[config.mk]
export PLATFORM = asap7
export DESIGN_NAME = risc_test_sequencer
export DESIGN_NICKNAME = d
export VERILOG_FILES = /design/src/rtl/risc_test_pkg.sv /design/src/rtl/risc_vec_mem.sv /design/src/rtl/risc_test_sequencer.sv
export SDC_FILE = /design/constraint.sdc
export NUM_CORES = 1
export LEC_CHECK = 0
export ABC_CLOCK_PERIOD_IN_PS = 599
export BUFFER_PORTS_ARGS = -buffer_cell BUFx2_ASAP7_75t_R
export CAP_MARGIN = 25
export CORE_ASPECT_RATIO = 1.25
export CORE_MARGIN = 1
export CORE_UTILIZATION = 40
export CORNER = TC
export CTS_CLUSTER_DIAMETER = 8
export DETAILED_ROUTE_END_ITERATION = 8
export HOLD_SLACK_MARGIN = 3.0
export MAX_ROUTING_LAYER = M5
export PLACE_DENSITY_LB_ADDON = 0.2
export RECOVER_POWER = 25
export SLEW_MARGIN = 0
export SYNTH_ARGS = -nofsm -noshare
export SYNTH_HDL_FRONTEND = slang
export SYNTH_SLANG_ARGS = --single-unit
export TNS_END_PERCENT = 1
[constraint.sdc]
# times in ps, capacitances in fF
create_clock -name clk -period 599 [get_ports clk]
set_clock_uncertainty 5 [all_clocks]
set_input_delay 59.9 -clock clk [delete_from_list [all_inputs] [get_ports clk]]
set_output_delay 59.9 -clock clk [all_outputs]
set_load 0.5 [all_outputs]
[src/rtl/risc_test_pkg.sv]
// Shared types and constants for the RISC_16 vector sequencer.
package risc_test_pkg;

    // Sequencer FSM states
    typedef enum logic [2:0] {
        ST_IDLE   = 3'd0,
        ST_FETCH  = 3'd1,
        ST_ISSUE  = 3'd2,
        ST_SETTLE = 3'd3,
        ST_CHECK  = 3'd4,
        ST_DONE   = 3'd5
    } state_t;

    // Bit positions inside fail_mask
    localparam int FAIL_IN1 = 0;
    localparam int FAIL_IN2 = 1;
    localparam int FAIL_OUT = 2;

endpackage

[src/rtl/risc_vec_mem.sv]
// Vector table: DEPTH slots of {instr, exp_in1, exp_in2, exp_out},
// one synchronous write port and one registered read port.
module risc_vec_mem #(
    parameter int DATA_W = 16,
    parameter int DEPTH  = 8
) (
    input  logic                       clk,
    input  logic                       we,
    input  logic [$clog2(DEPTH)-1:0]   waddr,
    input  logic [4*DATA_W-1:0]        wdata,
    input  logic                       re,
    input  logic [$clog2(DEPTH)-1:0]   raddr,
    output logic [4*DATA_W-1:0]        rdata
);

    logic [4*DATA_W-1:0] mem_q [DEPTH];
    logic [4*DATA_W-1:0] rdata_q;

    // Table write and registered read
    // NOTE: the table and its read register have no reset; contents are only
    // meaningful after a load, and leaving them unreset keeps this a plain RAM.
    always_ff @(posedge clk) begin
        if (we) begin
            mem_q[waddr] <= wdata;
        end
        if (re) begin
            rdata_q <= mem_q[raddr];
        end
    end

    assign rdata = rdata_q;

endmodule

[src/rtl/risc_test_sequencer.sv]
// Vector sequencer/checker for the RISC_16 core: issues each stored
// instruction with a timed enable window, then checks the ALU debug taps.
module risc_test_sequencer
    import risc_test_pkg::*;
#(
    parameter int DATA_W          = 16,
    parameter int DEPTH           = 8,
    parameter int CYCLES_PER_TEST = 5,
    parameter int ERR_W           = 8
) (
    input  logic                       clk,
    input  logic                       rst,
    input  logic                       start,
    input  logic [$clog2(DEPTH):0]     num_tests,
    input  logic                       stop_on_fail,
    input  logic                       vec_we,
    input  logic [$clog2(DEPTH)-1:0]   vec_addr,
    input  logic [DATA_W-1:0]          vec_instr,
    input  logic [DATA_W-1:0]          vec_exp_in1,
    input  logic [DATA_W-1:0]          vec_exp_in2,
    input  logic [DATA_W-1:0]          vec_exp_out,
    output logic                       dut_enable,
    output logic [DATA_W-1:0]          dut_instruction,
    input  logic [DATA_W-1:0]          alu_in1,
    input  logic [DATA_W-1:0]          alu_in2,
    input  logic [DATA_W-1:0]          alu_out,
    output logic                       busy,
    output logic                       done,
    output logic [ERR_W-1:0]           error_count,
    output logic [$clog2(DEPTH)-1:0]   first_fail_idx,
    output logic                       fail_valid,
    output logic [2:0]                 fail_mask,
    output logic [$clog2(DEPTH)-1:0]   vec_idx
);

    localparam int AW = $clog2(DEPTH);
    localparam int NW = AW + 1;
    localparam int CW = (CYCLES_PER_TEST > 1) ? $clog2(CYCLES_PER_TEST) : 1;

    localparam logic [NW-1:0]    DEPTH_N  = NW'(DEPTH);
    localparam logic [CW-1:0]    CYC_LAST = CW'(CYCLES_PER_TEST - 1);
    localparam logic [ERR_W-1:0] ERR_MAX  = '1;

    state_t              state_q, state_d;
    logic [AW-1:0]       vec_idx_q, vec_idx_d;
    logic [CW-1:0]       cyc_q, cyc_d;
    logic [NW-1:0]       num_q, num_d;
    logic [ERR_W-1:0]    err_q, err_d;
    logic [AW-1:0]       ffi_q, ffi_d;
    logic                fv_q, fv_d;
    logic [2:0]          fmask_q, fmask_d;

    logic [4*DATA_W-1:0] rd_data;
    logic [DATA_W-1:0]   rd_instr, rd_exp_in1, rd_exp_in2, rd_exp_out;
    logic [2:0]          mask_w;
    logic [NW-1:0]       num_clamped;
    logic                is_last;
    logic                busy_w;

    assign busy_w = (state_q == ST_FETCH) || (state_q == ST_ISSUE) ||
                    (state_q == ST_SETTLE) || (state_q == ST_CHECK);

    // Writes are only accepted between runs, so the table never changes under a run
    risc_vec_mem #(
        .DATA_W (DATA_W),
        .DEPTH  (DEPTH)
    ) u_mem (
        .clk   (clk),
        .we    (vec_we && !busy_w),
        .waddr (vec_addr),
        .wdata ({vec_instr, vec_exp_in1, vec_exp_in2, vec_exp_out}),
        .re    (state_q == ST_FETCH),
        .raddr (vec_idx_q),
        .rdata (rd_data)
    );

    assign {rd_instr, rd_exp_in1, rd_exp_in2, rd_exp_out} = rd_data;

    // Per-field compare of the core taps against the fetched vector
    always_comb begin
        mask_w           = '0;
        mask_w[FAIL_IN1] = (alu_in1 != rd_exp_in1);
        mask_w[FAIL_IN2] = (alu_in2 != rd_exp_in2);
        mask_w[FAIL_OUT] = (alu_out != rd_exp_out);
    end

    assign num_clamped = (num_tests > DEPTH_N) ? DEPTH_N : num_tests;
    assign is_last     = ({1'b0, vec_idx_q} == (num_q - NW'(1)));

    // Next-state logic for the FSM, counters and result registers
    // NOTE: every _d gets its hold value first so no path leaves it unassigned (no latches).
    always_comb begin
        state_d   = state_q;
        vec_idx_d = vec_idx_q;
        cyc_d     = cyc_q;
        num_d     = num_q;
        err_d     = err_q;
        ffi_d     = ffi_q;
        fv_d      = fv_q;
        fmask_d   = fmask_q;

        case (state_q)
            ST_IDLE, ST_DONE: begin
                if (start) begin
                    err_d     = '0;
                    ffi_d     = '0;
                    fv_d      = 1'b0;
                    fmask_d   = '0;
                    vec_idx_d = '0;
                    num_d     = num_clamped;
                    state_d   = (num_clamped == '0) ? ST_DONE : ST_FETCH;
                end
            end
            ST_FETCH: begin
                cyc_d   = '0;
                state_d = ST_ISSUE;
            end
            ST_ISSUE: begin
                if (cyc_q == CYC_LAST) begin
                    state_d = ST_SETTLE;
                end else begin
                    cyc_d = cyc_q + CW'(1);
                end
            end
            ST_SETTLE: begin
                state_d = ST_CHECK;
            end
            ST_CHECK: begin
                if (mask_w != '0) begin
                    if (err_q != ERR_MAX) begin
                        err_d = err_q + ERR_W'(1);
                    end
                    fmask_d = mask_w;
                    if (!fv_q) begin
                        fv_d  = 1'b1;
                        ffi_d = vec_idx_q;
                    end
                end
                if (is_last || ((mask_w != '0) && stop_on_fail)) begin
                    state_d = ST_DONE;
                end else begin
                    vec_idx_d = vec_idx_q + AW'(1);
                    state_d   = ST_FETCH;
                end
            end
            default: begin
                state_d = ST_IDLE;
            end
        endcase
    end

    // State registers with synchronous active-high reset
    // NOTE: sequential state uses <= so every flop samples the pre-edge values.
    always_ff @(posedge clk) begin
        if (rst) begin
            state_q   <= ST_IDLE;
            vec_idx_q <= '0;
            cyc_q     <= '0;
            num_q     <= '0;
            err_q     <= '0;
            ffi_q     <= '0;
            fv_q      <= 1'b0;
            fmask_q   <= '0;
        end else begin
            state_q   <= state_d;
            vec_idx_q <= vec_idx_d;
            cyc_q     <= cyc_d;
            num_q     <= num_d;
            err_q     <= err_d;
            ffi_q     <= ffi_d;
            fv_q      <= fv_d;
            fmask_q   <= fmask_d;
        end
    end

    assign dut_enable      = (state_q == ST_ISSUE);
    assign dut_instruction = ((state_q == ST_ISSUE) || (state_q == ST_SETTLE)) ? rd_instr : '0;
    assign busy            = busy_w;
    assign done            = (state_q == ST_DONE);
    assign error_count     = err_q;
    assign first_fail_idx  = ffi_q;
    assign fail_valid      = fv_q;
    assign fail_mask       = fmask_q;
    assign vec_idx         = vec_idx_q;

endmodule

==> flow_results.org, run 1 <==
** STA
- Final worst hold slack :: 10.2 ps
- For the finished layout, the period the worst path requires is 524 ps.
- In the final timing run, aggregate negative setup slack is 0 ps.
- Count of final max-slew check failures :: 270
- The number of failing hold endpoints at the final stage is 0.
- Setup violations remaining at the end of the flow were counted as 0.
- F_max :: 1.91 GHz
- Setup repair after global routing left no endpoint under its margin.
- Actual slew at the worst max-slew pin :: 405 ps
- After layout, the worst path uses 87.5% of the clock period.
- Relative slew slack :: -26.4%

** Place
- Weighted congestion at the end of routability-driven global placement :: slightly below 0.6
- During placement, the flow inserted port buffers numbering 160.
- Once detailed placement completed, the half-perimeter wirelength came to 5.05 mm.

** Logic synthesis
- For this run, the number of Yosys warnings is 1.
- Part of the Yosys area used for sequential elements :: 43.6%
- After Yosys synthesis, and, or, nand and nor cells account for 22.3% of the synthesized area.
- Yosys reg bits :: 604
- Summing every instance area after synthesis gives 404 um2.
- Summing the areas of all compound-gate instances in the mapped netlist gives 24.7% of the synthesized area.
- Main combinational cell family by area after synthesis :: compound AO/OA/AOI/OAI gates
- Averaged over all synthesized cells, the footprint is 0.127 um2.
- After Yosys synthesis, full adders, half adders and majority gates account for 0% of the synthesized area.
- Counting every instance in the synthesized netlist gives 3177.
- The synthesized design devotes to its leading area cell type 43.6% of total area.
- Cell type contributing the most total cell area after synthesis :: DFFHQNx1_ASAP7_75t_R
- Ranking of synthesized cells by area :: DFFHQNx1_ASAP7_75t_R, AO21x1_ASAP7_75t_R, NOR2x1_ASAP7_75t_R
- After synthesis, the netlist uses 28 different library cells.
- Post-synthesis net count :: approximately 3.3k
- Xor/xnor share of the synthesized area :: 2.24%

** GRT
- The via count of the first global-routing pass is 24.7k.
- Global-route usage over all layers :: 11.7%
- Entering global routing, the biggest net connects roughly 150 pins.
- For this run the aggregate overflow at the end of global routing stands at 0.
- The first global-routing pass estimated 13.3 mm of wire.

** Worst setup path
- STA classifies the critical path startpoint as a register.
- Data arrival time of the critical path :: 459 ps
- At the worst endpoint, the required time is between 500 and 600 ps.
- Reg2Reg Setup Slack :: 90 ps
- Peak fanout along the critical path :: 66
- The worst setup path is captured at an output pin.
- The worst setup path is of the register to output pin kind.

** Pwr
- Leakage component of the power :: 360 nW
- VDD sags by at most 4.23 mV.
- The design draws 5.81 mW.
- Dividing total power by cell area gives a power density of 13200 nW/um2.

** Cells and area
- Fraction of final layout cells with drive strength greater than 1 :: 23.7%
- Most frequent cells in the layout :: AO21x1_ASAP7_75t_R, NOR2x1_ASAP7_75t_R, DFFHQNx1_ASAP7_75t_R, BUFx2_ASAP7_75t_R, INVx1_ASAP7_75t_R
- Area Growth Syn to Fin :: 8.76%
- Most common library cell in the layout ignoring fill and taps :: AO21x1_ASAP7_75t_R
- Filler cell count :: slightly below 5k
- Antenna diode count :: 0
- The net count of the finished layout is ~3.4k.

** Die
- Measured along the x axis, the die boundary spans 30.4 um.
- Initial standard-cell utilization of the core :: 40.3%
- Cell row count :: 131
- Total die area :: 1140 um2
- In this run the vertical extent of the chip is 37.5 um.
- approximately 160 I/O pins were placed.
- The floorplan step defined a core boundary enclosing 1000 um2.

** Clock network
- In this run the post-CTS setup repair buffer count came out at 0.
- The cell sitting at the root of the clock tree is a BUFx8_ASAP7_75t_R.
- Clock latency on the worst-skew pair :: around 100 ps
- The clock passes through at most 3 buffers.
- Clock-pin slew was measured on the worst setup and hold paths at roughly 18 ps.
- TritonCTS created 38 clock buffers.
- Sink Count :: between 600 and 700
- TritonCTS built the clock tree.
- CTS built an H-tree with a depth of 2.

** Route
- In the routed layout, each cell is associated on average with a via count of 7.23.
- DR pass1 iterations :: 4
- Wires add up to 8.69 mm.
- Dividing the detail-routed wire length by the instance count gives between 2 and 2.5 um.
- Summing over every cut layer, the via total after detailed routing is 26.5k.
- Antenna-violating nets left :: 0
- After detailed routing, the number of remaining DRC violations is 0.
- For this block, the initial DRC count from the detailed router was 623.

** Outcome
- Status :: finished, violations left
- The final reports fail on slew limit.

** Worst hold path
- Worst Hold Class :: input port to register

** Flow run
- Across the run, the number of max-cap violations was 0.
-- critical path, cell delays in order, from the launching register on --
cell                  delay, ps
DFFHQNx1_ASAP7_75t_R        182
INVx1_ASAP7_75t_R            49
BUFx6f_ASAP7_75t_R           58
BUFx2_ASAP7_75t_R            44
-- sequential cells by signal, indices dropped and copies added (netlist names) --
| register | count |
|---|---|
| cyc_q | 3 |
| error_count | 8 |
| fail_mask | 3 |
| fail_valid | 1 |
| first_fail_idx | 3 |
| num_q | 4 |
| state_q | 3 |
| u_mem.mem_q | 512 |
| u_mem.rdata | 64 |
| vec_idx | 3 |
-- worst paths after layout --
check                  startpoint            endpoint  depth (start not counted)
setup / recovery       vec_idx[2]          vec_idx[2]                          3
hold / removal    vec_exp_out[11]  u_mem.mem_q[5][11]                          3
setup reg to reg       state_q[0]  u_mem.mem_q[5][39]                          7
hold reg to reg      fail_mask[1]        fail_mask[1]                          2
-- cell usage after synthesis (all sizes together) --
cell type  instances
OAI21             68
OR2               74
DFFHQN           604
AO21             656
AND5               1
OR5                2
INV              234
OA211            197
AO221              2
XNOR2             52
OA21              81
AND3              29
NOR3               1
AOI211             5
NAND2            202
XOR2               1
OR4               16
NOR2             608
NAND3              1
OR3               84
BUF              240
AOI21              7
OA31               5
AND2               6
AO32               1
-- cell families after synthesis --
family / count (synthesis)
AOI/OAI and AO/OA: 1022
xor gates and xnor gates: 53
buffers and inverters: 474
DFF: 604
and+or+nand+nor: 1024
-- metal layers --
| layer | part of all wire [%] | vias to the layer above | wire length, um | global-route usage (%) |
|---|---|---|---|---|
| M7 | 0 | - | 0 | - |
| M6 | 0 | 0 | 0 | - |
| M5 | 2.4 | 0 | 209 | 1.67 |
| M4 | 6.2 | 141 | 543 | 1.60 |
| M3 | 48 | 1055 | 4150 | 18.3 |
| M2 | 44 | 14700 | 3790 | 22.1 |
| M1 | - | 10700 | - | - |
-- area by class of cell --
cell class | count | area (um2) | share of cell area, %
clock inverter | 20 | 3.41 | 0.777
sequential | 604 | 176 | 40.1
inverter | 234 | 10.3 | 2.34
timing repair buffer | 340 | 26.5 | 6.03
tap | 328 | 9.56 | 2.18
multi-input combinational | 2099 | 199 | 45.3
clock buffer | 48 | 14.4 | 3.28
-- power by group --
part / internal [mW] / switching (mW) / leakage [nW] / total (mW)
clock network: 0.540 / 0.481 / 26.2 / 1.02
logic: 1.18 / 0.801 / 195 / 1.98
registers: 2.32 / 0.486 / 139 / 2.81
-- through the flow --
stage | instances | area [um2] | utilization (%) | setup slack (ps)
after floorplan | 3177 | 404 | - | 275
after global placement | 3454 | 410 | 40.9 | 202
after detailed placement | 3454 | 410 | 40.9 | 196
after CTS | 3669 | 439 | 43.8 | 117
after global routing | 3673 | 439 | 43.8 | 53.0
final | 3673 | 439 | 43.8 | 75.2
-- what timing repair did --
item                      CTS  global route
hold buffers              147             3
gates resized for setup     0             0
hold endpoints to repair  524             6
Note: power is estimated with default switching activity, not from simulation.
==> run 2: changes to the inputs <==
Settings changed: BUFFER_PORTS_ARGS -buffer_cell BUFx2_ASAP7_75t_R to -buffer_cell BUFx4_ASAP7_75t_R, CORE_UTILIZATION 40 to 29.
==> run 2 against run 1 <==
Effect of this change:
- the run still ends with slew limit unresolved
- via count down 1.7%
- sequential cell count unchanged
- hold slack better by 5.6 ps
- first-iteration DRC count down 10%
==> flow_results.org, run 2 (same netlist as run 1, synthesis figures left out) <==
** STA
- Setup violations remaining at the end of the flow were counted as 0.
- Adding up every negative setup slack in the final design gives 0 ps.
- For the finished layout, the period the worst path requires is 535 ps.
- Static timing analysis puts the maximum clock frequency at 1.87 GHz.
- Setup repair after global routing left no endpoint under its margin.
- Final worst hold slack :: between 15 and 20 ps
- Period utilisation layout :: 89.3%
- Actual slew at the worst max-slew pin :: ~440 ps
- Final Hold Violating Endpoints :: 0
- Measured against its own limit, the worst slew margin works out to -37.6%.
- Count of final max-slew check failures :: 428

** Worst setup path
- Peak fanout along the critical path :: 78
- By instance count, the cell type seen most on the critical path is AND3x1_ASAP7_75t_R.
- The slowest stage of the critical path is the BUFx2_ASAP7_75t_R cell.
- STA classifies the critical path endpoint as a register.
- Data arrival time of the critical path :: just over 600 ps
- Critical Path RT :: about 700 ps
- Delay of the slowest cell on the worst path :: 153 ps
- Critical Path Start Type :: register
- CP Cell Sequence :: AND2x2 > XNOR2x2 > AND3x1 > AND3x1 > BUFx2 > NOR2x1 > AO21x1
- Setup Crit Path Kind :: register to register
- The setup check on the worst reg-to-reg path leaves a slack of 64 ps.

** Route
- Total wirelength of the detailed-routed design :: 9.33 mm
- Before antenna repair, the detailed router went through 4 iterations.
- Post-detailed-route DRC marker count :: 0
- The detail route stage leaves a number of antenna-violating nets equal to 0.
- After detailed routing, the average wire length per cell comes to 2.49 um.
- Avg Vias per Cell :: 6.97
- The routed layout has 26.1k vias.
- The first routing iteration left ~560 violations.

** Cells and area
- Area Growth Syn to Fin :: 11.6%
- The top cell types in the final layout, fill and taps aside, are AO21x1_ASAP7_75t_R, NOR2x1_ASAP7_75t_R, DFFHQNx1_ASAP7_75t_R, INVx1_ASAP7_75t_R, NAND2x1_ASAP7_75t_R.
- Largest register FFs :: 512
- Final standard cell area without fillers :: 451 um2
- The final layout contains 3446 nets.
- The library cell used most frequently in the layout, excluding fill and tap cells, is AO21x1_ASAP7_75t_R.
- More flip-flops sit in one register than any other, and that register is u_mem.mem_q.
- Fraction of final layout cells with drive strength greater than 1 :: between 20% and 30%
- 0 antenna diodes ended up in the layout.

** Pwr
- Logic gate share of total power :: 33.5%
- Clock network fraction of total power :: 19.4%
- Worst voltage drop across the vdd grid :: roughly 3.3 mV
- For this design the ratio of total power to cell area is 13200 nW/um2.
- The internal power of the cells totals 4.13 mW.
- Leakage component of the power :: 375 nW
- Total power for the finished layout comes to 5.95 mW.
- Proportion of total power due to net switching :: 30.5%
- Net Switching :: 1.82 mW
- Relative contribution of sequential cells to total power :: 47.1%

** Clock network
- Clock transition time at the flip-flop clock pins of the worst setup and hold paths :: 15 ps
- Root buffer cell :: BUFx8_ASAP7_75t_R
- Deepest level of the CTS H-tree :: 2
- TritonCTS built the clock tree.
- The clock passes through at most 3 buffers.
- Sink Count :: a little over 600
- The number of setup buffers added after CTS is 0.
- Clock tree synthesis inserted a total of 46 buffers.
- Clock latency on the worst-skew pair :: slightly above 100 ps

** GRT
- Across every metal layer, demand over resource in global routing totals 9.26%.
- Entering global routing, the biggest net connects 220 pins.
- The via count of the first global-routing pass came to 23.4k.
- The first global-routing pass estimated 13.9 mm of wire.
- Summed over all layers, the global routing overflow is 0.

** Place
- After legalization and detailed placement, the total HPWL measured 5.42 mm.
- Weighted congestion at the end of routability-driven global placement :: roughly 0.55
- Input and output buffers added on the ports amount to 160.
- In this run the cell area measured after placement is between 400 and 500 um2.

** Die
- The die covers 1550 um2.
- Chip Height :: 43.7 um
- I/O pin cnt :: 161
- Cell row count :: 154
- The region available for standard cell placement spans 1390 um2.
- The die is 35.4 um wide.
- For this configuration, the core starts out at a cell density of about 29%.

** Worst hold path
- Worst Hold Class :: input port to register

** Outcome
- The flow ran to the end, but the final reports show violations.
- The final reports fail on slew limit.

** Flow run
- Across the run, the number of max-cap violations was 0.
[run 2: final timing paths]
| check | from | endpoint | cells after the start |
|---|---|---|---|
| worst min-delay path | rst | cyc_q[1] | 4 |
| worst min register to register | fail_mask[1] | fail_mask[1] | 2 |
| worst max-delay path | state_q[0] | u_mem.mem_q[5][27] | 7 |
| worst max register to register | state_q[0] | u_mem.mem_q[5][27] | 7 |
[run 2: critical path, delay by kind of cell, from the launching register on]
| kind | cells | cell delay [ps] |
|---|---|---|
| and+or+nand+nor | 4 | 152 |
| AOI/OAI and AO/OA | 1 | 31 |
| xor gates and xnor gates | 1 | 38 |
| DFF | 1 | 78 |
| buffers and inverters | 1 | 153 |
[run 2: layer usage]
| layer | wire length, um | vias up | track usage (%) |
|---|---|---|---|
| M1 | - | 10700 | - |
| M5 | 225 | 0 | 1.37 |
| M6 | 0 | 0 | - |
| M3 | 4130 | 732 | 13.3 |
| M2 | 4530 | 14500 | 18.7 |
| M4 | 442 | 139 | 1.46 |
| M7 | 0 | - | - |
[run 2: area by class of cell]
class	instances	area (um2)
clock inverters	30	6.82
well taps	386	11.3
fillers	6594	935
multi-input cells	2099	199
clock buffers	55	16.2
inverters	234	10.3
flip-flops and latches	604	176
repair buffers	337	31.0
[run 2: power groups by stage]
| stage | logic, mW | registers, mW | clock network (mW) |
|---|---|---|---|
| after floorplan | 1.80 | 2.80 | 0 |
| after global placement | 1.97 | 2.86 | 0 |
| after detailed placement | 1.98 | 2.85 | 0 |
| after CTS | 2.00 | 2.81 | 1.17 |
| after global routing | 2.12 | 2.84 | 1.21 |
| final | 1.99 | 2.80 | 1.15 |
[run 2: repair_timing]
item                      CTS  global route
hold buffers              141             0
hold endpoints to repair  528             0
gates resized for setup     0             0
[run 2: through the flow]
stage | utilization, % | worst slack, ps | cells
5_1_grt | 32.5 | 33.8 | 3745
3_3_place_gp | 30.1 | 175 | 3518
2_1_floorplan | - | 275 | 3177
4_1_cts | 32.5 | 83.5 | 3744
3_5_place_dp | 30.1 | 172 | 3518
6_report | 32.5 | 64.3 | 3745
==> run 3: changes to the inputs <==
Settings changed: CORE_UTILIZATION 29 to 52.
==> run 3 against run 2 <==
Effect of this change:
- the flow finishes with violations (capacitance limit, slew limit)
- wire length decreased by 11%
- via count increased by 1.2%
- die area fell by 42%
- sequential share of layout area increased by 1.1 points
- clock power fell by 15%
- sequential power hardly changed
- first-iteration DRC count increased by 9.3%
- count of clock-buffer cells in the layout fell by 5
- final area decreased by 2.7%
- hold slack worse by 7.3 ps
- largest cell class unchanged
- highest routed layer unchanged
==> flow_results.org, run 3 (same netlist as run 1, synthesis figures left out) <==
** Worst setup path
- STA puts the critical path data arrival time at 622 ps.
- The number of buffers and inverters on the critical path is 1.
- In this design, the stage delay of the slowest critical-path cell is 136 ps.
- Along the worst path, the maximum fanout reaches 116.
- The worst register-to-register path has a setup slack of 56 ps.
- Setup Crit Path Kind :: register to register
- Slowest CP cell :: BUFx3_ASAP7_75t_R
- Critical Path Start Type :: register
- Cell family contributing the most delay on the critical path :: simple AND/OR/NAND/NOR gates
- The worst setup path is captured at a register.
- Critical Path RT :: 678 ps
- Cell occurring most often along the worst timing path :: AND3x1_ASAP7_75t_R
- CP Cell Sequence :: AND2x2 > XNOR2x2 > AND3x1 > AND3x1 > BUFx3 > NOR2x1 > AO21x1

** Cells and area
- Most common library cell in the layout ignoring fill and taps :: AO21x1_ASAP7_75t_R
- Of the cells placed in the final design, the portion with a size suffix greater than 1 is between 20% and 30%.
- Largest register FFs :: 512
- Number of standard cells in the layout, taps in and fillers out :: about 3.5k
- Ranked by flip-flop count, first place goes to u_mem.mem_q.
- After routing the design area is 438 um2.
- Most frequent cells in the layout :: AO21x1_ASAP7_75t_R, NOR2x1_ASAP7_75t_R, DFFHQNx1_ASAP7_75t_R, INVx1_ASAP7_75t_R, NAND2x1_ASAP7_75t_R
- For this run, the post-layout net count is 3390.
- Area Growth Syn to Fin :: 8.58%
- Antenna diode count :: 0

** Clock network
- Gates resized during post-CTS repair numbered 0.
- Deepest level of the CTS H-tree :: 2
- Clock latency on the worst-skew pair :: 99 ps
- TritonCTS clock tree :: done
- Quantity of hold-fixing buffers added after cts :: 80
- Max clock buf depth :: 3
- Sink Count :: approximately 600
- Post-CTS Repair Setup Buffers :: 0
- The root buffer cell chosen for the clock tree is BUFx8_ASAP7_75t_R.
- Number of CTS-inserted buffers :: 38
- Clock transition time at the flip-flop clock pins of the worst setup and hold paths :: 19 ps

** Pwr
- The analysis attributes to net switching a power of 1.76 mW.
- Power spread over the standard cell area amounts to 13200 nW/um2.
- The internal power of the cells totals 4.02 mW.
- Relative contribution of sequential cells to total power :: 48.8%
- Clock network fraction of total power :: 16.9%
- Of the total power, combinational logic draws between 30% and 40%.
- Proportion of total power due to net switching :: 30.4%
- Total chip power :: 5.78 mW
- For this design the static power due to leakage is 370 nW.
- IR analysis of the VDD net gives a maximum drop of 3.63 mV.

** Place
- Buffers placed on the I/O ports in this run total 160.
- Area after detailed placement :: 415 um2
- Number of cells after detailed placement :: between 3k and 4k
- Detailed placement finished with a half-perimeter wire length of roughly 5 mm.
- Routability-driven placement finished with a final weighted congestion of 0.607.
- Worst setup timing slack at the placement stage :: 173 ps

** Die
- Cell row count :: ~120
- Chip Height :: 33.2 um
- I/O pin cnt :: ~160
- From left edge to right edge, the die measures between 20 and 30 um.
- Initial standard-cell utilization of the core :: ~52%
- The core region is 773 um2.
- The floorplan step defined a die boundary enclosing just under 900 um2.

** STA
- The final critical path takes up 90.7% of the cycle.
- After layout, the worst setup slack is 56.0 ps.
- The number of max-slew violations in the final report came to 341.
- Final min period :: between 500 and 600 ps
- F_max :: ~1.8 GHz
- Relative slew slack :: -47.5%
- The number of failing hold endpoints at the final stage was 0.
- Setup-violating endpoint count in the final report :: 0
- Setup repair after global routing left no endpoint under its margin.
- TNS Setup :: 0 ps
- At the pin with the least slew margin, the transition time is 472 ps.

** Route
- Total wirelength of the detailed-routed design :: 8.26 mm
- Detailed routing inserted a total of approximately 26k vias.
- Routed M4 length :: 646 um
- Post-route M2 wirelength :: 3.34 mm
- After detailed routing, the number of remaining DRC violations is 0.
- In the detailed route, the total length drawn on M3 is 4.12 mm.
- Using the TritonRoute via totals, the vias-per-cell ratio works out to approximately 7.5.
- DR pass1 iterations :: 4
- For this block, the initial DRC count from the detailed router was 610.
- WL/cell :: 2.34 um
- Antenna-violating nets left :: 0

** Flow run
- Number of violations of the max-capacitance limit :: 2

** GRT
- Pin count of the biggest net entering global routing :: 211
- Global-route usage over all layers :: 14.2%
- The first global-routing pass estimated 12.8 mm of wire.
- GRT overflow :: 0
- The via count of the first global-routing pass is 24.6k.

** Worst hold path
- The worst hold path belongs to the class input port to register.

** Outcome
- Failing checks :: capacitance limit, slew limit
- Status :: finished, violations left
## run 3: changes by cell type in the layout (fill, tap and decap cells not counted), moves of 2 or more
cell and delta:
BUFx2_ASAP7_75t_R -62, BUFx3_ASAP7_75t_R +11, BUFx16f_ASAP7_75t_R -7, INVx5_ASAP7_75t_R -5, BUFx10_ASAP7_75t_R +3, BUFx6f_ASAP7_75t_R +3
CKINVDCx8_ASAP7_75t_R -2
## run 3: layer usage
metal  global-route usage, %  share of wire, %  vias to the layer above
M4                      1.99               7.8                      135
M1                         -                 -                    10600
M2                      26.0                40                    14500
M5                      1.68               1.9                        0
M3                      23.1                50                     1165
M6                         -                 0                        0
M7                         -                 0                        -
## run 3: power groups by stage
stage | clock (mW) | sequential [mW] | combinational [mW]
detailed placement | 0 | 2.86 | 1.96
global route | 1.02 | 2.85 | 2.09
floorplan | 0 | 2.80 | 1.80
global placement | 0 | 2.85 | 1.94
finish | 0.976 | 2.82 | 1.98
CTS | 0.983 | 2.82 | 1.98
## run 3: tightest hold or removal path, stage by stage
cell,delay (ps)
BUFx2_ASAP7_75t_R,15
BUFx4_ASAP7_75t_R,28
AO21x1_ASAP7_75t_R,23
## run 3: worst paths after layout
check | from | to | depth (start not counted)
worst min register to register | fail_mask[1] | fail_mask[1] | 2
worst min-delay path | vec_exp_out[6] | u_mem.mem_q[6][6] | 3
worst max register to register | state_q[0] | u_mem.mem_q[0][41] | 7
worst max-delay path | state_q[0] | u_mem.mem_q[0][41] | 7
## run 3: per-stage QoR
step	hold WS [ps]	util (%)
final	8.47	56.7
after global routing	3.30	56.7
after CTS	3.14	56.7
after detailed placement	60.5	53.6
after global placement	60.7	53.6
after floorplan	58.5	-
## run 3: cell type report
cell class	instances	area, um2
fillers	3917	335
flip-flops and latches	604	176
clock buffers	50	13.6
multi-input cells	2099	199
clock inverters	19	4.36
inverters	234	10.3
well taps	230	6.71
repair buffers	289	28.4
